This design was run with a modified .lib file in place of the original IHP SG13G2 PDK's. Gate delays, capacitances and power were changed (see the excerpt below), so these are not the results of the original IHP SG13G2. The PDK's .lef, .gds and wire RC files are unchanged.

[src/rtl/subtractor_pkg.sv]
// Shared sizing constants for the adder/subtractor pair.
// The sum operand is one bit wider than the addends to hold the carry-out.
package subtractor_pkg;

  localparam int WIDTH_DEF = 8;

  function automatic int swidth_of(input int w);
    return w + 1;
  endfunction

endpackage

[src/rtl/subtractor_pipe_stage.sv]
// Single valid/ready register slice; loads when empty or draining in the same cycle.
// Zero-bubble at full throughput, data held stable while the consumer stalls.
module pipe_stage #(
  parameter int DW = 8
) (
  input  logic          clk,
  input  logic          rst,
  input  logic          in_valid,
  output logic          in_ready,
  input  logic [DW-1:0] in_data,
  output logic          out_valid,
  input  logic          out_ready,
  output logic [DW-1:0] out_data
);

  logic          valid_q;
  logic [DW-1:0] data_q;

  assign in_ready  = !valid_q || out_ready;
  assign out_valid = valid_q;
  assign out_data  = data_q;

  always_ff @(posedge clk) begin
    if (rst) begin
      valid_q <= 1'b0;
      data_q  <= '0;
    end else if (in_ready) begin
      valid_q <= in_valid;
      if (in_valid) begin
        data_q <= in_data;
      end
    end
  end

endmodule

[src/rtl/subtractor.sv]
// Recovers an addend from an adder sum: x = sm - y - cin, with sign/range flags.
// Two-stage valid/ready pipeline, 2-cycle latency, one result per cycle.
module subtractor
  import subtractor_pkg::*;
#(
  parameter int WIDTH  = WIDTH_DEF,
  parameter int SWIDTH = swidth_of(WIDTH)
) (
  input  logic              clk,
  input  logic              rst,
  input  logic              in_valid,
  output logic              in_ready,
  input  logic [SWIDTH-1:0] sm,
  input  logic [WIDTH-1:0]  y,
  input  logic              cin,
  output logic              out_valid,
  input  logic              out_ready,
  output logic [WIDTH-1:0]  x,
  output logic              borrow,
  output logic              x_zero,
  output logic              fit_err
);

  localparam int S1W = SWIDTH + WIDTH + 1;
  localparam int S2W = WIDTH + 3;

  logic              s1_in_ready;
  logic              s1_valid;
  logic [S1W-1:0]    s1_dat;
  logic              s2_in_ready;
  logic [S2W-1:0]    s2_in_dat;
  logic [S2W-1:0]    s2_dat;

  logic [SWIDTH-1:0] s1_sm;
  logic [WIDTH-1:0]  s1_y;
  logic              s1_cin;
  logic [SWIDTH:0]   diff_d;
  logic [WIDTH-1:0]  x_d;
  logic              borrow_d;
  logic              zero_d;
  logic              fit_d;

  // Reset overrides any ready the slice would otherwise advertise.
  assign in_ready = s1_in_ready && !rst;

  pipe_stage #(.DW(S1W)) u_stage1 (
    .clk       (clk),
    .rst       (rst),
    .in_valid  (in_valid && !rst),
    .in_ready  (s1_in_ready),
    .in_data   ({sm, y, cin}),
    .out_valid (s1_valid),
    .out_ready (s2_in_ready),
    .out_data  (s1_dat)
  );

  assign {s1_sm, s1_y, s1_cin} = s1_dat;

  // One extra bit above the sum width catches a negative difference.
  always_comb begin
    diff_d   = {1'b0, s1_sm}
             - {{(SWIDTH + 1 - WIDTH){1'b0}}, s1_y}
             - {{SWIDTH{1'b0}}, s1_cin};
    x_d      = diff_d[WIDTH-1:0];
    borrow_d = diff_d[SWIDTH];
    zero_d   = (diff_d == '0);
    fit_d    = !borrow_d && (diff_d[SWIDTH-1:WIDTH] != '0);
  end

  assign s2_in_dat = {x_d, borrow_d, zero_d, fit_d};

  pipe_stage #(.DW(S2W)) u_stage2 (
    .clk       (clk),
    .rst       (rst),
    .in_valid  (s1_valid),
    .in_ready  (s2_in_ready),
    .in_data   (s2_in_dat),
    .out_valid (out_valid),
    .out_ready (out_ready),
    .out_data  (s2_dat)
  );

  assign {x, borrow, x_zero, fit_err} = s2_dat;

endmodule

[config.mk]
export PLATFORM = ihp-sg13g2
export DESIGN_NAME = subtractor
export DESIGN_NICKNAME = d
export VERILOG_FILES = /design/src/rtl/subtractor_pkg.sv /design/src/rtl/subtractor_pipe_stage.sv /design/src/rtl/subtractor.sv
export SDC_FILE = /design/constraint.sdc
export NUM_CORES = 1
export LEC_CHECK = 0
export BUFFER_PORTS_ARGS = -buffer_cell sg13g2_buf_2
export CAP_MARGIN = 20
export CORE_UTILIZATION = 45
export CTS_BUF_LIST = sg13g2_buf_8
export DETAILED_ROUTE_END_ITERATION = 10
export GPL_TIMING_DRIVEN = 1
export LIB_FILES = /design/modified/sg13g2_stdcell_typ_1p20V_25C.lib
export PLACE_DENSITY = 0.67
export REMOVE_ABC_BUFFERS = 1
export SYNTH_ARGS = -nofsm -noshare
export SYNTH_HDL_FRONTEND = slang
export SYNTH_SLANG_ARGS = --single-unit
[constraint.sdc]
create_clock -name clk -period 4.9 [get_ports clk]
set_input_delay 0.245 -clock clk [delete_from_list [all_inputs] [get_ports clk]]
set_output_delay 0.245 -clock clk [all_outputs]
set_load 0.05 [all_outputs]
[ihp-sg13g2_excerpts/config.mk]
# From ihp-sg13g2/config.mk (excerpt)
# A value set with ?= is a default, which the design's own settings replace.
export DONT_USE_CELLS += \
sg13g2_lgcp_1 \
sg13g2_sighold \
sg13g2_slgcp_1 \
sg13g2_dfrbp_2
export IO_PLACER_V ?= Metal2
export IO_PLACER_H ?= Metal3
export CORE_MARGIN ?= 17.5
export PLACE_DENSITY ?= 0.65
export MIN_ROUTING_LAYER    ?= Metal2
export MAX_ROUTING_LAYER    ?= Metal5
[ihp-sg13g2_excerpts/tech.lef]
# From ihp-sg13g2/lef/sg13g2_tech.lef (excerpt)
LAYER Metal1
  TYPE ROUTING ;
  DIRECTION HORIZONTAL ;
  PITCH 0.42 ;
  WIDTH 0.16 ;
END Metal1
LAYER Metal2
  TYPE ROUTING ;
  DIRECTION VERTICAL ;
  PITCH 0.48 ;
  WIDTH 0.20 ;
END Metal2
LAYER Metal3
  TYPE ROUTING ;
  DIRECTION HORIZONTAL ;
  PITCH 0.42 ;
  WIDTH 0.20 ;
END Metal3
LAYER Metal4
  TYPE ROUTING ;
  DIRECTION VERTICAL ;
  PITCH 0.48 ;
  WIDTH 0.20 ;
END Metal4
LAYER Metal5
  TYPE ROUTING ;
  DIRECTION HORIZONTAL ;
  PITCH 0.42 ;
  WIDTH 0.20 ;
END Metal5
# From ihp-sg13g2/lef/sg13g2_stdcell.lef (excerpt)
SITE CoreSite
  CLASS CORE ;
  SIZE 0.48 BY 3.78 ;
END CoreSite
[ihp-sg13g2_excerpts/setRC.tcl]
# From ihp-sg13g2/setRC.tcl (excerpt)
# kohm/um and pF/um, for estimates until the routed wires are extracted.
set_layer_rc -layer Metal2 -resistance 2.53519E-03 -capacitance 1.69121E-04
set_layer_rc -layer Metal3 -resistance 1.54329E-03 -capacitance 1.82832E-04
set_layer_rc -layer Metal4 -resistance 6.31424E-04 -capacitance 1.66454E-04
set_layer_rc -layer Metal5 -resistance 6.84051E-04 -capacitance 8.57431E-05
set_wire_rc -signal -resistance 2.07259E-03 -capacitance 1.73072E-04
set_wire_rc -clock -resistance 2.48603E-03 -capacitance 1.44812E-04
[ihp-sg13g2_excerpts/modified/cells.lib]
/* Modified .lib (not the original IHP SG13G2 values) */
/* Excerpt of the modified library that the flow read. Cells: for some kinds of gate, the type with
   the most instances after synthesis of run 1. It also covers part of the worst setup path after
   synthesis of run 1. Some of that path's arcs have their delay table, with only the index points
   near the path's slews and loads. Where several tables fit an arc's edges, the slowest sets its
   delay; tables that set no delay on this path are left out. The other tables are samples, cut to
   their first index points. Everything else is left out. */
/* /design/modified/sg13g2_stdcell_typ_1p20V_25C.lib (modified) */
library (sg13g2_stdcell_typ_1p20V_25C) {
  delay_model : table_lookup;
  capacitive_load_unit (1,pf);
  leakage_power_unit : "1pW";
  time_unit : "1ns";
  voltage_unit : "1V";
  nom_voltage : 1.2;
  power_lut_template (POWER_7x7ds1) {
    variable_1 : input_transition_time;
    variable_2 : total_output_net_capacitance;
  }
  lu_table_template (TIMING_DELAY_7x7ds1) {
    variable_1 : input_net_transition;
    variable_2 : total_output_net_capacitance;
  }
  power_lut_template (passive_POWER_7x1ds1) {
    variable_1 : input_transition_time;
  }
  cell (sg13g2_a21oi_1) {
    area : 9.072;
    cell_leakage_power : 177.439;
    pin (Y) {
      direction : "output";
      function : "!((A1*A2)+B1)";
    }
    pin (A1) {
      direction : "input";
      capacitance : 0.00247141;
    }
    pin (A2) {
      direction : "input";
      capacitance : 0.00250058;
    }
    pin (B1) {
      direction : "input";
      capacitance : 0.0023602;
    }
  }
  cell (sg13g2_a221oi_1) {
    area : 14.5152;
    pin (Y) {
      direction : "output";
      function : "!((A1*A2)+(B1*B2)+C1)";
      timing () {
        related_pin : "B1";
        timing_sense : negative_unate;
        timing_type : combinational;
        when : "(A1 * !A2 * B2 * !C1)";
        cell_rise (TIMING_DELAY_7x7ds1) {
          index_1 ("0.0186, 0.0966");
          index_2 ("0.001, 0.0234, 0.039");
          values ( \
            "0.119294, 0.37029, 0.542234", \
            "0.152631, 0.407438, 0.580128" \
          );
        }
      }
    }
    pin (A1) {
      direction : "input";
      capacitance : 0.00243257;
    }
    pin (A2) {
      direction : "input";
      capacitance : 0.00246203;
    }
    pin (B1) {
      direction : "input";
      capacitance : 0.00239811;
    }
    pin (B2) {
      direction : "input";
      capacitance : 0.00247688;
    }
    pin (C1) {
      direction : "input";
      capacitance : 0.00234184;
    }
  }
  cell (sg13g2_and3_1) {
    area : 12.7008;
    cell_leakage_power : 300.657;
    pin (X) {
      direction : "output";
      function : "(A*B*C)";
      timing () {
        related_pin : "A";
        timing_sense : positive_unate;
        timing_type : combinational;
        cell_rise (TIMING_DELAY_7x7ds1) {
          index_1 ("0.0186, 0.0966, 0.174");
          index_2 ("0.001, 0.0234");
          values ( \
            "0.103385, 0.190334", \
            "0.139955, 0.227491", \
            "0.166576, 0.255877" \
          );
        }
      }
    }
    pin (A) {
      direction : "input";
      capacitance : 0.00225679;
    }
    pin (B) {
      direction : "input";
      capacitance : 0.00223782;
    }
    pin (C) {
      direction : "input";
      capacitance : 0.00224501;
    }
  }
  cell (sg13g2_buf_1) {
    area : 7.2576;
    cell_leakage_power : 241.594;
    pin (X) {
      direction : "output";
      function : "A";
      timing () {
        related_pin : "A";
        timing_sense : positive_unate;
        timing_type : combinational;
        cell_rise (TIMING_DELAY_7x7ds1) {
          index_1 ("0.0186, 0.0966");
          index_2 ("0.001, 0.0234, 0.039");
          values ( \
            "0.0467188, 0.108396, 0.149358", \
            "0.0779958, 0.140274, 0.181302" \
          );
        }
      }
    }
    pin (A) {
      direction : "input";
      capacitance : 0.0026029;
    }
  }
  cell (sg13g2_dfrbpq_1) {
    area : 48.9888;
    cell_leakage_power : 1347.76;
    pin (Q) {
      direction : "output";
      function : "IQ";
      timing () {
        related_pin : "CLK";
        timing_sense : non_unate;
        timing_type : rising_edge;
        cell_fall (TIMING_DELAY_7x7ds1) {
          index_1 ("0.0186, 0.0966, 0.174");
          index_2 ("0.001, 0.0234");
          values ( \
            "0.132685, 0.179841", \
            "0.165029, 0.212294", \
            "0.186772, 0.234012" \
          );
        }
      }
    }
    pin (CLK) {
      direction : "input";
      capacitance : 0.00304665;
      internal_power () {
        rise_power (passive_POWER_7x1ds1) {
          index_1 ("0.0186, 0.0966, 0.174");
          values ( \
            "0.0129248, 0.0124728, 0.0125037" \
          );
        }
      }
    }
    pin (D) {
      direction : "input";
      capacitance : 0.00156158;
    }
    pin (RESET_B) {
      direction : "input";
      capacitance : 0.00559533;
    }
    ff (IQ,IQN) {
      clear : "RESET_B'";
      clocked_on : "CLK";
      next_state : "D";
    }
  }
  cell (sg13g2_inv_1) {
    area : 5.4432;
    cell_leakage_power : 154.988;
    pin (Y) {
      direction : "output";
      function : "!(A)";
      timing () {
        related_pin : "A";
        timing_sense : negative_unate;
        timing_type : combinational;
        cell_rise (TIMING_DELAY_7x7ds1) {
          index_1 ("0.0186, 0.0966");
          index_2 ("0.001, 0.0234");
          values ( \
            "0.0228268, 0.0942356", \
            "0.0442151, 0.141391" \
          );
        }
      }
    }
    pin (A) {
      direction : "input";
      capacitance : 0.00338359;
    }
  }
  cell (sg13g2_mux2_1) {
    area : 18.144;
    cell_leakage_power : 453.264;
    pin (X) {
      direction : "output";
      function : "(!S*A0)+(S*A1)";
      timing () {
        related_pin : "A0";
        timing_sense : positive_unate;
        timing_type : combinational;
        cell_rise (TIMING_DELAY_7x7ds1) {
          index_1 ("0.0186, 0.0966, 0.174");
          index_2 ("0.001, 0.0234, 0.039");
          values ( \
            "0.0583219, 0.110455, 0.143224", \
            "0.0845385, 0.136917, 0.169757", \
            "0.102379, 0.155416, 0.188362" \
          );
        }
      }
      internal_power () {
        related_pin : "S";
        rise_power (POWER_7x7ds1) {
          index_1 ("0.0186, 0.0966, 0.174");
          index_2 ("0.001, 0.0234, 0.039");
          values ( \
            "0.0117998, 0.0122946, 0.0123303", \
            "0.0116811, 0.0121507, 0.0122267", \
            "0.0116405, 0.0120181, 0.0120982" \
          );
        }
      }
    }
    pin (A0) {
      direction : "input";
      capacitance : 0.00233566;
    }
    pin (A1) {
      direction : "input";
      capacitance : 0.00242307;
    }
    pin (S) {
      direction : "input";
      capacitance : 0.00424226;
    }
  }
  cell (sg13g2_nand2_1) {
    area : 7.2576;
    cell_leakage_power : 128.368;
    pin (Y) {
      direction : "output";
      function : "!(A*B)";
    }
    pin (A) {
      direction : "input";
      capacitance : 0.0023376;
    }
    pin (B) {
      direction : "input";
      capacitance : 0.00241228;
    }
  }
  cell (sg13g2_nand4_1) {
    area : 10.8864;
    pin (Y) {
      direction : "output";
      function : "!(A*B*C*D)";
      timing () {
        related_pin : "A";
        timing_sense : negative_unate;
        timing_type : combinational;
        cell_fall (TIMING_DELAY_7x7ds1) {
          index_1 ("0.0966, 0.174");
          index_2 ("0.001, 0.0234");
          values ( \
            "0.112433, 0.363826", \
            "0.137299, 0.408706" \
          );
        }
      }
    }
    pin (A) {
      direction : "input";
      capacitance : 0.00232553;
    }
    pin (B) {
      direction : "input";
      capacitance : 0.00243838;
    }
    pin (C) {
      direction : "input";
      capacitance : 0.00245355;
    }
    pin (D) {
      direction : "input";
      capacitance : 0.00242947;
    }
  }
  cell (sg13g2_nor2b_1) {
    area : 9.072;
    cell_leakage_power : 257.911;
    pin (Y) {
      direction : "output";
      function : "!(A+!B_N)";
      timing () {
        related_pin : "A";
        timing_sense : negative_unate;
        timing_type : combinational;
        cell_rise (TIMING_DELAY_7x7ds1) {
          index_1 ("0.0186, 0.0966, 0.174");
          index_2 ("0.001, 0.0234");
          values ( \
            "0.0328495, 0.156322", \
            "0.0541763, 0.189125", \
            "0.0656732, 0.220226" \
          );
        }
      }
      internal_power () {
        related_pin : "B_N";
        rise_power (POWER_7x7ds1) {
          index_1 ("0.0186, 0.0966, 0.174");
          index_2 ("0.001, 0.0234");
          values ( \
            "0.00746559, 0.00775177", \
            "0.00729512, 0.00766143", \
            "0.00723805, 0.00757451" \
          );
        }
      }
    }
    pin (A) {
      direction : "input";
      capacitance : 0.00286501;
    }
    pin (B_N) {
      direction : "input";
      capacitance : 0.00222061;
    }
  }
  cell (sg13g2_o21ai_1) {
    area : 9.072;
    cell_leakage_power : 303.936;
    pin (Y) {
      direction : "output";
      function : "!((A1+A2)*B1)";
      timing () {
        related_pin : "A1";
        timing_sense : negative_unate;
        timing_type : combinational;
        cell_fall (TIMING_DELAY_7x7ds1) {
          index_1 ("0.0966, 0.174, 0.3294");
          index_2 ("0.001, 0.0234");
          values ( \
            "0.0995686, 0.240115", \
            "0.122245, 0.280565", \
            "0.151599, 0.346187" \
          );
        }
      }
      timing () {
        related_pin : "A2";
        timing_sense : negative_unate;
        timing_type : combinational;
        cell_rise (TIMING_DELAY_7x7ds1) {
          index_1 ("0.0186, 0.0966, 0.174");
          index_2 ("0.001, 0.0234, 0.039");
          values ( \
            "0.079538, 0.294255, 0.440281", \
            "0.11954, 0.342709, 0.489214", \
            "0.147617, 0.390041, 0.537142" \
          );
        }
      }
    }
    pin (A1) {
      direction : "input";
      capacitance : 0.00276467;
    }
    pin (A2) {
      direction : "input";
      capacitance : 0.00273929;
    }
    pin (B1) {
      direction : "input";
      capacitance : 0.0026319;
    }
  }
  cell (sg13g2_or3_1) {
    area : 12.7008;
    cell_leakage_power : 214.584;
    pin (X) {
      direction : "output";
      function : "(A+B+C)";
    }
    pin (A) {
      direction : "input";
      capacitance : 0.00210133;
    }
    pin (B) {
      direction : "input";
      capacitance : 0.00204738;
    }
    pin (C) {
      direction : "input";
      capacitance : 0.00194649;
    }
  }
  cell (sg13g2_or4_1) {
    area : 14.5152;
    pin (X) {
      direction : "output";
      function : "(A+B+C+D)";
      timing () {
        related_pin : "B";
        timing_sense : positive_unate;
        timing_type : combinational;
        cell_fall (TIMING_DELAY_7x7ds1) {
          index_1 ("0.0966, 0.174");
          index_2 ("0.001, 0.0234");
          values ( \
            "0.157967, 0.224155", \
            "0.173019, 0.239671" \
          );
        }
      }
    }
    pin (A) {
      direction : "input";
      capacitance : 0.00209616;
    }
    pin (B) {
      direction : "input";
      capacitance : 0.00202269;
    }
    pin (C) {
      direction : "input";
      capacitance : 0.00199616;
    }
    pin (D) {
      direction : "input";
      capacitance : 0.00192965;
    }
  }
  cell (sg13g2_tiehi) {
    area : 7.2576;
    cell_leakage_power : 92.3251;
    pin (L_HI) {
      direction : "output";
      function : "1";
    }
  }
  cell (sg13g2_xnor2_1) {
    area : 14.5152;
    cell_leakage_power : 338.895;
    pin (Y) {
      direction : "output";
      function : "!(A^B)";
      timing () {
        related_pin : "B";
        timing_sense : positive_unate;
        timing_type : combinational;
        when : "A";
        cell_rise (TIMING_DELAY_7x7ds1) {
          index_1 ("0.174, 0.3294");
          index_2 ("0.001, 0.0234, 0.039");
          values ( \
            "0.137497, 0.215722, 0.264778", \
            "0.171571, 0.252617, 0.301438" \
          );
        }
      }
    }
    pin (A) {
      direction : "input";
      capacitance : 0.00590288;
    }
    pin (B) {
      direction : "input";
      capacitance : 0.00534273;
    }
  }
}
# results with the modified .lib
# Word-level counts from Yosys, hierarchy flattened

Cells that the tools add are included.

Bits of input ports: 22
Word-level logic and storage cells: 18
Register bits after elaboration: 31
Output and inout port bits: 13

Reduce and logical (&&, ||, !) cells: 12
Add/sub/neg operators: 2

Operators by type and width:

| operator                                      | number |
|---|---|
| 10-bit zero test                              | 1 |
| 10-bit by 1-bit subtractor with 10-bit output | 1 |
| 9-bit by 8-bit subtractor with 10-bit output  | 1 |
| 1-bit zero test                               | 4 |
| 2-bit AND reduction                           | 2 |
| 1-bit logical AND                             | 3 |
| 1-bit logical OR                              | 2 |

# Depth between registers and ports, before layout

Gate-level depths: netlist of run 1.

Depth after elaboration: 4
Mapped depth: 8
Depth with buffers taken out: 8

# By module

A second synthesis of run 1 with hierarchy kept.

Cell total of the unflattened synthesis: 248
Area, all modules: 3971.6 um^2

By module, submodules not included:

| module                 | cells each | instances | area each (um^2) | sequential area each (um^2) |
|---|---|---|---|---|
| pipe_stage at u_stage1 | 84         | 1         | 1741.8           | 930.8 |
| subtractor             | 111        | 1         | 1155.7           | 0.0 |
| pipe_stage at u_stage2 | 53         | 1         | 1074.1           | 587.9 |

# Worst setup path after synthesis of run 1

No wires, ideal clock.

Kind: register -> register
Start: reg u_stage1.data_q[9] (netlist: u_stage1.out_data[9])
End: reg u_stage2.data_q[1] (netlist: u_stage2.out_data[1])
Arrival time: 1.434 ns
Setup time: 0.115 ns
Path buffers: 0
Stages on the path, launching flop included: 9
Required time: 4.785 ns
Clock period less this slack: 1.549 ns
Setup slack: 3.351 ns
Cells stage by stage: dfrbpq_1 nand2b_2 a221oi_1 o21ai_1 o21ai_1 xnor2_1 nand4_1 or4_1 o21ai_1

Cells in the longest elaborated chain, start to end: 3

Ends and longest elaborated chain:

| what                                          | RTL line                    | RTL |
|---|---|---|
| start: declaration                            | subtractor_pipe_stage.sv:17 | `logic [DW-1:0] data_q;` |
| start signal: assignment                      | subtractor_pipe_stage.sv:30 | `data_q <= in_data;` |
| 9-bit by 8-bit subtractor with 10-bit output  | subtractor.sv:62            | `- {{(SWIDTH + 1 - WIDTH){1'b0}}, s1_y}` |
| 10-bit by 1-bit subtractor with 10-bit output | subtractor.sv:63            | `- {{SWIDTH{1'b0}}, s1_cin};` |
| 10-bit zero test                              | subtractor.sv:66            | `zero_d = (diff_d == '0);` |
| end signal: assignment                        | subtractor_pipe_stage.sv:30 |  |
| end: declaration                              | subtractor_pipe_stage.sv:17 |  |

Every way passes these cells.
A chain may end at the register's enable or synchronous reset.

# Worst setup path after layout of run 1

Ends and elaborated chain as after synthesis.

# The excerpt's cells in the synthesized netlist of run 1

Cells by type:

| library cell     | number | area of all instances (um^2) |
|---|---|---|
| dfrbpq_1         | 31     | 1518.7 |
| nor2b_1          | 26     | 235.9 |
| nand2_1          | 23     | 166.9 |
| mux2_1           | 20     | 362.9 |
| a21oi_1          | 15     | 136.1 |
| o21ai_1          | 12     | 108.9 |
| xnor2_1          | 7      | 101.6 |
| buf_1            | 6      | 43.5 |
| inv_1            | 5      | 27.2 |
| or3_1            | 2      | 25.4 |
| nand4_1          | 2      | 21.8 |
| a221oi_1         | 1      | 14.5 |
| or4_1            | 1      | 14.5 |
| and3_1           | 1      | 12.7 |
| tiehi            | 1      | 7.3 |
| other types (11) | 48     | 455.4 |
| total            | 201    | 3253.2 |

# Cell delays on the worst setup path before layout of run 1

No wires, ideal clock.

Kind: register -> register
Clock arrival at the launching flip-flop: 0.0000 ns

Arcs:

| library cell | timing arc | transitions  | input transition (ns) | load (pF) | cell delay (ns) |
|---|---|---|---|---|---|
| dfrbpq_1     | CLK to Q   | rise to fall | 0.0000                | 0.0107    | 0.1454 |
| nand2b_2     | A_N to Y   | fall to fall | 0.0364                | 0.0072    | 0.1444 |
| a221oi_1     | B1 to Y    | fall to rise | 0.0560                | 0.0105    | 0.2420 |
| o21ai_1      | A1 to Y    | rise to fall | 0.2480                | 0.0026    | 0.1487 |
| o21ai_1      | A2 to Y    | fall to rise | 0.0854                | 0.0108    | 0.2106 |
| xnor2_1      | B to Y     | rise to rise | 0.1997                | 0.0052    | 0.1580 |
| nand4_1      | A to Y     | rise to fall | 0.1151                | 0.0020    | 0.1297 |
| or4_1        | B to X     | fall to fall | 0.1022                | 0.0026    | 0.1638 |
| o21ai_1      | A2 to Y    | fall to rise | 0.0311                | 0.0016    | 0.0912 |

Arrival time: 1.4338 ns
Required time: 4.7853 ns
Setup slack: 3.3514 ns

# results with the modified .lib
==> results of run 1 <==
[layout make-up]
class	instances	area, um2
clock buffer	9	212.3
sequential	31	1519
tie	31	225.0
timing repair buffer	42	366.5
clock inverter	1	5.443
multi-input combinational	157	1646
inverter	6	38.10
fill	405	3014
[cells in the mapped netlist, drive strengths merged]
master and number:
dfrbpq 31, nor2b 26, nand2 23, mux2 20, nor2 17, a21oi 15
o21ai 12, nand2b 8, xnor2 7, buf 6, inv 6, nor3 6
xor2 5, nand3 4, nand3b 3, nand4 2, nor4 2, or3 2
a221oi 1, a22oi 1, and3 1, or2 1, or4 1, tiehi 1
[kinds of logic after synthesis]
logic type | Yosys count
AND/OR/NAND/NOR | 96
flip-flops | 31
AO/OA/AOI/OAI | 29
multiplexers | 20
XOR/XNOR | 12
buffers and inverters | 12
other | 1
[flip-flops by register name, indices dropped and copies added (netlist names)]
register / count
u_stage2.out_valid: 1
u_stage1.out_data: 18
u_stage1.out_valid: 1
u_stage2.out_data: 11
[through the flow]
step                cell area, um2  worst slack (ns)  power (mW)  hold slack, ns  cells
finish                        4012             3.158      0.8478          0.2373    277
global route                  4012             2.988      0.8799          0.2183    277
CTS                           4012             3.160      0.8547          0.2248    277
detailed placement            3794             3.166      0.5643          0.2720    267
global placement              3794             3.223      0.5624          0.2693    267
floorplan                     3427             3.037      0.5314          0.2801    225
[worst register-to-register path, stage delays in order, from the launching register on]
cell and delay [ns]:
dfrbpq_1 0.16, nand2b_2 0.17, a221oi_1 0.31, o21ai_1 0.17, o21ai_1 0.24, xnor2_1 0.17, nand4_1 0.14, or4_1 0.17
o21ai_1 0.10
[placed cells by master (no fill, tap or decap), drive strengths merged, types with 3 or more instances in the layout]
cell type / count
dfrbpq: 31
o21ai: 12
nor2b: 26
nor2: 17
inv: 7
nand2: 23
nand3: 4
a21oi: 15
nand3b: 3
nor3: 6
nand2b: 8
mux2: 20
buf: 51
xnor2: 7
xor2: 5
tiehi: 31
[routing by layer]
metal / global-route usage [%] / vias up / wire, um
Metal1: - / 826 / -
Metal2: 14.78 / 579 / 2944
Metal3: 8.481 / 7 / 2166
Metal4: 0 / 0 / 40
Metal5: 0 / - / 0
[power by group]
group | switching (mW) | internal [mW]
Sequential | 0.00882 | 0.428
Clock | 0.0739 | 0.213
Combinational | 0.0554 | 0.0683
Total | 0.138 | 0.709
[worst max-delay path by stage]
stage / startpoint / cells past startpoint / slack (ns) / to
after floorplan: u_stage2.out_valid / 4 / 3.04 / u_stage1.out_data[0]
after global placement: u_stage1.out_data[9] / 8 / 3.22 / u_stage2.out_data[1]
after CTS: u_stage1.out_data[9] / 8 / 3.16 / u_stage2.out_data[1]
after detailed placement: u_stage1.out_data[9] / 8 / 3.17 / u_stage2.out_data[1]
after global routing: u_stage1.out_data[9] / 8 / 2.99 / u_stage2.out_data[1]
final: u_stage1.out_data[9] / 8 / 3.16 / u_stage2.out_data[1]
==> reports/results.tsv, run 1 <==
metric	value	unit
register bit total from synthesis	31	
Synth warnings	1	
worst hold-check path type	in2reg	
Hold Startpoint	cin	
Hold Path Sink	u_stage1.out_data[0]	
Layout Nets	300	
top area cells in the synthesized netlist	dfrbpq_1, mux2_1, nor2b_1	
post-CTS setup buffers	0	
Mean Syn Cell Area	16.19	um2
reg2reg setup slack	3.16	ns
Worst-Skew Late Latency	0.16	ns
sequential area share after synthesis	46.68	%
main combinational cell family by area after synthesis	simple AND/OR/NAND/NOR gates	
clk buf depth	2	
XOR/XNOR Fraction of Synth Area	5.354	%
vias in the first global route	1550	
RSZ-0062 raised after global routing	no	
most used cell, CP	o21ai_1	
Inserted Diodes	0	
Critical Path Start Type	register	
Cells after Synth	201	
H-tree Lvls	3	
Die Height	120.0	um
CP Class	reg2reg	
Max Clk Rate	574.0	MHz
Arrival @ worst endpoint	1.79	ns
# hold bufs at CTS	0	
final hold violation count	0	
Cell Area, Synth	3253	um2
fraction of final layout cells with drive strength greater than 1	16.25	%
CP Cell Sequence	nand2b_2 -> a221oi_1 -> o21ai_1 -> o21ai_1 -> xnor2_1 -> nand4_1 -> or4_1 -> o21ai_1	
CTS tree	built	
Worst EP required	4.95	ns
GR Util All Layers	5.622	%
antenna violations before repair	0	
GRT overflow	0	
WP buf/inv	0	
core region area	7025	um2
# port buffers	34	
DRT Wirelength	5.151	mm
largest net degree at the start of global routing	9	
clock root buffer	buf_8	
Final Core Density	57.10	%
Slew Limit Headroom	87.47	%
TritonCTS Buffers	9	
Final setup viols	0	
final worst-path cycle share	35.56	%
max-fanout violation count	0	
area leader, netlist	dfrbpq_1	
effective utilization at floorplan	46.31	%
Die Footprint	14410	um2
Tap Cells	0	
Area growth syn-to-layout	23.31	%
VDD IR max	1.840	mV
simple-gate share of the synthesized area	25.77	%
CP Capture Type	register	
dpl hpwl	4.195	mm
critical path's top delay family	compound AO/OA/AOI/OAI gates	
Hold Path Depth	2	
First-pass DRT Iterations	4	
TNS Setup	0	ns
RR Startpoint	u_stage1.out_data[9]	
via count	1412	
top cell type's share of synthesized area	46.68	%
gpl congestion	0.4663	
Tmin final	1.742	ns
actual slew at the worst max-slew pin	0.3142	ns
drt via density	5.097	
clock slew seen by the registers of the worst setup and hold paths	0.02	ns
IO Pins	35	
DR iter-0 viols	66	
Die Wd	120.0	um
Critical R2R Capture	u_stage2.out_data[1]	
slowest cell on the critical path	a221oi_1	
drt wl/cell	18.60	um
critical path fanouts, max	5	
status	finished, final reports clean	
worst reg2reg path depth	8	
Max Slew Vio Count	0	
compound-gate portion of the synthesized area	8.309	%
Fin Clk Skew	0.001892	ns
global-route wire length before repair	8.676	mm
post-synthesis mux area share	11.15	%
pwr dens	211.3	nW/um2
MaxCap Viol Count	0	
Remaining DRCs	0	
antenna viol nets, final	0	
post-cts sizing count	0	
Rows	22	
Leak	355.7	nW
CP peak stage delay	0.31	ns
clock net sink count	31	
unique cell type count in the Yosys netlist	26	
Note: power is estimated with default switching activity, not from simulation.
==> run 2, diff against run 1 <==
--- a/config.mk
+++ b/config.mk
@@ -12,7 +12,7 @@
 export DETAILED_ROUTE_END_ITERATION = 10
 export GPL_TIMING_DRIVEN = 1
 export LIB_FILES = /design/modified/sg13g2_stdcell_typ_1p20V_25C.lib
-export PLACE_DENSITY = 0.67
+export PLACE_DENSITY = 0.7
 export REMOVE_ABC_BUFFERS = 1
 export SYNTH_ARGS = -nofsm -noshare
 export SYNTH_HDL_FRONTEND = slang
==> constraint.sdc (replaced) <==
create_clock -name clk -period 1.45 [get_ports clk]
set_input_delay 0.0725 -clock clk [delete_from_list [all_inputs] [get_ports clk]]
set_output_delay 0.0725 -clock clk [all_outputs]
set_load 0.05 [all_outputs]
# results with the modified .lib
==> run 2 against run 1 <==
The flow now finishes with violations (negative setup slack). Clock power increased to 3.4 times the previous value. Maximum frequency is 10% higher. Sequential share of layout area decreased by 2.5 points. Via count grew 10%. Non-clock buffer count is 34 higher.
==> reports/results.tsv, run 2 (same netlist as run 1, synthesis figures left out) <==
metric	value	unit	change
# fillers	396		-2.2%
drt wl/cell	18.64	um	+0.22%
MaxCap Viol Count	0		unchanged
TritonCTS Buffers	9		unchanged
final hold slack	0.06455	ns	-0.1727 ns
Metal4 routed WL	101	um	+150%
IO Pins	35		unchanged
via count	1555		+10%
Die Height	120.0	um	unchanged
CP Capture Type	register		
Worst EP required	1.50	ns	-3.45 ns
Max Slew Vio Count	0		unchanged
Layout Nets	334		+11%
actual slew at the worst max-slew pin	0.2763	ns	-0.03793 ns
H-tree Lvls	3		unchanged
status	complete, but fails checks		
violated checks	negative setup slack		
DRT Wirelength	5.796	mm	+13%
Hold Path Sink	u_stage1.out_data[8]		
max-fanout violation count	0		unchanged
Tap Cells	0		unchanged
Critical Path Start Type	register		
final worst-path cycle share	109.1	%	+74 points
global-route wire length before repair	9.187	mm	+5.9%
Final Core Density	61.31	%	+4.2 points
final worst slack	-0.1324	ns	-3.290 ns
CP Cell Sequence	nand2b_2 -> a221oi_1 -> o21ai_1 -> o21ai_1 -> buf_1 -> xnor2_1 -> nand4_1 -> or4_1 -> o21ai_1		
Die Wd	120.0	um	unchanged
GRT overflow	0		unchanged
Slew Limit Headroom	88.98	%	+1.5 points
fraction of final layout cells with drive strength greater than 1	18.65	%	+2.4 points
# port buffers	34		unchanged
Cell Count Post-Placement	291		+9.0%
VDD IR max	19.90	mV	+980%
largest net degree at the start of global routing	9		unchanged
Inserted Diodes	0		unchanged
Tmin final	1.582	ns	-0.1598 ns
core region area	7025	um2	unchanged
dpl hpwl	4.465	mm	+6.4%
Power Total	2.958	mW	+250%
most frequent cells in the layout	buf_1, buf_2, tiehi, dfrbpq_1, nor2b_1		
CTS tree	built		
slowest cell on the critical path	a221oi_1		
final hold violation count	0		unchanged
First-pass DRT Iterations	4		unchanged
clk buf depth	2		unchanged
Max Clk Rate	631.9	MHz	+10%
Fin Clk Skew	0.001222	ns	-0.0006708 ns
most used cell, CP	o21ai_1		
RR Startpoint	u_stage1.out_data[9]		
Final setup viols	3		+3
Leak	334.1	nW	-6.1%
Cell Area, Placed	3968	um2	+4.6%
max reg flops	18		unchanged
antenna viol nets, final	0		unchanged
CP Depth	9		+1
clock net sink count	31		unchanged
multi-input combinational cell area	1686	um2	+2.4%
antenna violations before repair	0		unchanged
Remaining DRCs	0		unchanged
vias in the first global route	1665		+7.4%
critical path's top delay family	compound AO/OA/AOI/OAI gates		
Metal2 wire length	3.315	mm	+13%
commonest non-fill, non-tap cell in the layout	buf_1		
final cell count without fillers	311		+12%
worst hold-check path type	in2reg		
CP Class	reg2reg		
GR Util All Layers	5.925	%	+0.30 points
Critical R2R Capture	u_stage2.out_data[1]		
DR iter-0 viols	55		-17%
worst reg2reg path depth	9		+1
Hold Startpoint	y[7]		
design area	4307	um2	+7.4%
Die Footprint	14410	um2	unchanged
CP peak stage delay	0.24	ns	-0.07 ns
RSZ-0062 raised after global routing	yes		
Arrival @ worst endpoint	1.63	ns	-0.16 ns
drt via density	5.000		-1.9%
# hold bufs at CTS	0		unchanged
clock root buffer	buf_8		
Rows	22		unchanged
clock slew seen by the registers of the worst setup and hold paths	0.02	ns	about the same
Area growth syn-to-layout	32.40	%	
reg2reg setup slack	-0.13	ns	-3.29 ns
critical path fanouts, max	3		-2
Metal3 routed WL	2.379	mm	+9.8%
effective utilization at floorplan	46.31	%	unchanged
sequential cell area	1522	um2	+0.24%
pwr dens	686.7	nW/um2	+220%
gpl congestion	0.4681		+0.39%
WP buf/inv	1		+1
Worst-Skew Late Latency	0.16	ns	about the same
Hold Path Depth	2		unchanged
run 2: cell count changes in the layout (fill, tap and decap cells not counted), sizes merged:
cell  before  now
buf       51   85
run 2: repair_timing:
item	4_1_cts	5_1_grt
gates resized for setup	2	11
pin swaps	9	11
setup buffers	8	4
endpoints found under the setup margin	2	9
run 2: through the flow:
step	setup TNS, ns	setup slack (ns)
after detailed placement	-0.2099	-0.1443
after CTS	-0.1463	-0.1058
after floorplan	-7.530	-0.4129
after global placement	-0.07044	-0.06518
after global routing	-0.8442	-0.2276
final	-0.2044	-0.1324
run 2: worst max-delay path by stage:
| stage | startpoint | slack, ns | endpoint |
|---|---|---|---|
| global route | u_stage1.out_data[9] | -0.23 | u_stage2.out_data[1] |
| CTS | u_stage1.out_data[9] | -0.11 | u_stage2.out_data[1] |
| global placement | u_stage1.out_data[9] | -0.07 | u_stage2.out_data[1] |
| detailed placement | u_stage1.out_data[9] | -0.14 | u_stage2.out_data[1] |
| finish | u_stage1.out_data[9] | -0.13 | u_stage2.out_data[1] |
| floorplan | u_stage2.out_valid | -0.41 | u_stage1.out_data[0] |
run 2: metal layers:
layer   vias up  global-route usage [%]  share of wire [%]
Metal4        0                       0                1.7
Metal2      642                   15.04                 57
Metal1      891                       -                  -
Metal5        -                       0                  0
Metal3       22                   9.339                 41
run 2: area by class of cell:
cell class                 instances  share of cell area (%)
clock buffer                       9                   4.928
clock inverter                     1                  0.1264
inverter                           6                  0.8846
multi-input combinational        157                   39.13
timing repair buffer              76                   14.36
tie                               31                   5.223
sequential                        31                   35.34
run 2: power by group:
group | internal, mW | total, mW | switching [mW]
sequential | 1.45 | 1.48 | 0.0281
combinational | 0.296 | 0.511 | 0.215
clock | 0.720 | 0.971 | 0.251
==> run 3, diff against run 2 <==
--- a/config.mk
+++ b/config.mk
@@ -5,6 +5,7 @@
 export SDC_FILE = /design/constraint.sdc
 export NUM_CORES = 1
 export LEC_CHECK = 0
+export ABC_AREA = 1
 export BUFFER_PORTS_ARGS = -buffer_cell sg13g2_buf_2
 export CAP_MARGIN = 20
 export CORE_UTILIZATION = 45
# results with the modified .lib
==> run 3 against run 2 <==
The flow now finishes without violations. Sequential share of layout area grew 2.1 points. Clock skew grew 0.00076 ns. Maximum frequency grew 14%. Critical path type unchanged. Critical endpoint unchanged.
==> reports/results.tsv, run 3 <==
metric	value	unit	change
via count	1542		-0.84%
Leak	317.4	nW	-5.0%
Die Footprint	14230	um2	-1.2%
Worst-Skew Late Latency	0.16	ns	about the same
RR Startpoint	u_stage1.out_data[0]		
unique cell type count in the Yosys netlist	23		-12%
CTS tree	built		
Tmin final	1.393	ns	-0.1892 ns
core region area	6668	um2	-5.1%
IO Pins	35		unchanged
Synth warnings	1		unchanged
dpl hpwl	4.265	mm	-4.5%
Critical R2R Capture	u_stage2.out_data[1]		
Die Height	119.3	um	-0.60%
max layer used	Metal4		
MaxCap Viol Count	0		unchanged
Tap Cells	0		unchanged
First-pass DRT Iterations	4		unchanged
main combinational cell family by area after synthesis	simple AND/OR/NAND/NOR gates		
# fillers	382		-3.5%
Metal3 routed WL	2.421	mm	+1.8%
XOR/XNOR Fraction of Synth Area	3.176	%	-2.2 points
GRT overflow	0		unchanged
Mean Syn Cell Area	14.03	um2	-13%
clock slew seen by the registers of the worst setup and hold paths	0.02	ns	about the same
most frequent cells in the layout	buf_2, inv_1, nor2_1, tiehi, dfrbpq_1		
Die Wd	119.3	um	-0.60%
largest net degree at the start of global routing	9		unchanged
Max Clk Rate	717.7	MHz	+14%
worst hold-check path type	in2reg		
post-synthesis mux area share	0	%	-11 points
final worst-path cycle share	96.09	%	-13 points
count leader, synth	nor2_1		
Main synth FF type	dfrbpq_1		
antenna violations before repair	0		unchanged
status	finished, final reports clean		
register bit total from synthesis	31		unchanged
critical path fanouts, max	4		+1
CP Class	reg2reg		
Final setup viols	0		-3
Arrival @ worst endpoint	1.46	ns	-0.17 ns
clock root buffer	buf_8		
fraction of final layout cells with drive strength greater than 1	23.96	%	+5.3 points
vias in the first global route	1569		-5.8%
Max Slew Vio Count	0		unchanged
area leader, netlist	dfrbpq_1		
# port buffers	34		unchanged
Metal4 routed WL	23	um	-77%
Critical path origin	u_stage1.out_data[0]		
Cells after Synth	228		+13%
compound-gate portion of the synthesized area	16.39	%	+8.1 points
Worst EP required	1.51	ns	about the same
antenna viol nets, final	0		unchanged
drt wl/cell	17.56	um	-5.8%
Hold Startpoint	rst		
Cell Area, Synth	3199	um2	-1.7%
Metal2 wire length	3.050	mm	-8.0%
TritonCTS Buffers	9		unchanged
H-tree Lvls	3		unchanged
GR Util All Layers	5.528	%	-0.40 points
Remaining DRCs	0		unchanged
top cell type's share of synthesized area	47.48	%	+0.79 points
Fin Clk Skew	0.001985	ns	+0.0007629 ns
DRT Wirelength	5.495	mm	-5.2%
reg2reg setup slack	0.06	ns	+0.19 ns
Layout Nets	336		+0.60%
top area cells in the synthesized netlist	dfrbpq_1, nor2_1, o21ai_1		
drt via density	4.927		-1.5%
DR iter-0 viols	62		+13%
Critical Path Start Type	register		
commonest non-fill, non-tap cell in the layout	buf_2		
Area growth syn-to-layout	27.06	%	
clk buf depth	2		unchanged
Inserted Diodes	0		unchanged
CP Capture Type	register		
max reg flops	18		unchanged
global-route wire length before repair	8.582	mm	-6.6%
Slew Limit Headroom	86.15	%	-2.8 points
Final Core Density	60.95	%	-0.36 points
max-fanout violation count	0		unchanged
gpl congestion	0.4732		+1.1%
simple-gate share of the synthesized area	25.18	%	-0.58 points
TNS Setup	0	ns	+0.2044 ns
Hold Path Sink	u_stage2.out_data[0]		
sequential area share after synthesis	47.48	%	+0.79 points
Hold Path Depth	2		unchanged
final hold violation count	0		unchanged
effective utilization at floorplan	47.97	%	+1.7 points
clock net sink count	31		unchanged
actual slew at the worst max-slew pin	0.3473	ns	+0.07101 ns
most common library cells after synthesis	nor2_1, inv_1, dfrbpq_1, o21ai_1, a21oi_1		
Rows	21		-4.5%
pwr dens	699.3	nW/um2	+1.8%
VDD IR max	6.583	mV	-67%
worst reg2reg path depth	15		+6
run 3: logic make-up (layout without fill, tap and decap cells):
kind of cell / count (synthesis) / count (layout)
AO/OA/AOI/OAI: 57 / 57
XOR/XNOR: 7 / 7
buffers and inverters: 42 / 97
flip-flops: 31 / 31
other: 1 / 31
AND/OR/NAND/NOR: 90 / 90
run 3: worst max path at each step:
| stage | end | slack (ns) | cells after the start |
|---|---|---|---|
| 2_1_floorplan | u_stage1.out_data[0] | -0.61 | 6 |
| 5_1_grt | u_stage2.out_data[1] | -0.05 | 16 |
| 3_3_place_gp | u_stage2.out_data[1] | 0.12 | 14 |
| 3_5_place_dp | u_stage2.out_data[1] | 0.02 | 14 |
| 6_report | u_stage2.out_data[1] | 0.06 | 15 |
| 4_1_cts | u_stage2.out_data[1] | 0.01 | 14 |
run 3: per-layer routing:
metal	vias to the layer above	GRT usage, %
Metal2	642	13.42
Metal4	0	0
Metal5	-	0
Metal3	8	9.174
Metal1	892	-
run 3: report_power, final:
part           internal [mW]  switching (mW)  total (mW)
clock network          0.720           0.253       0.973
registers               1.43          0.0210        1.45
logic                  0.207           0.213       0.420
run 3: layout make-up:
| class | instances | area, um2 | area share (%) |
|---|---|---|---|
| sequential | 31 | 1520 | 37.41 |
| multi-input combinational | 154 | 1464 | 36.03 |
| timing repair buffer | 51 | 435.5 | 10.71 |
| tie | 31 | 225.0 | 5.536 |
| clock buffer | 9 | 212.3 | 5.223 |
| inverter | 36 | 201.4 | 4.955 |
| clock inverter | 1 | 5.443 | 0.1339 |
run 3: timing repair:
item / 4_1_cts / 5_1_grt
gates resized for setup: 0 / 11
setup endpoints to repair: 0 / 2
setup buffers: 0 / 4
hold buffers: 0 / 0
endpoints found under the hold margin: 0 / 0
run 3: worst max-delay path, stage by stage (launching register included):
cell and delay [ns]:
dfrbpq_2 0.18, nand2_2 0.07, a21oi_2 0.09, nor2_2 0.06, nor3_2 0.18, nor3_2 0.08
nor2_2 0.07, nor2_1 0.05, or2_1 0.09, nor2b_1 0.09, nor2_2 0.06, nor2_2 0.05
nand2_2 0.07, nor3_2 0.08, nor2b_1 0.04, nor2b_2 0.04
run 3: metrics by stage:
stage	setup WS (ns)	power (mW)	hold WS [ns]	std cells	area, um2
after global placement	0.1185	1.830	0.2140	299	3778
after CTS	0.01367	2.824	0.04083	309	3995
after floorplan	-0.6067	1.738	0.1221	252	3373
final	0.05674	2.842	0.04824	313	4064
after detailed placement	0.02277	1.842	0.2165	299	3778
after global routing	-0.05331	2.950	0.04257	313	4064
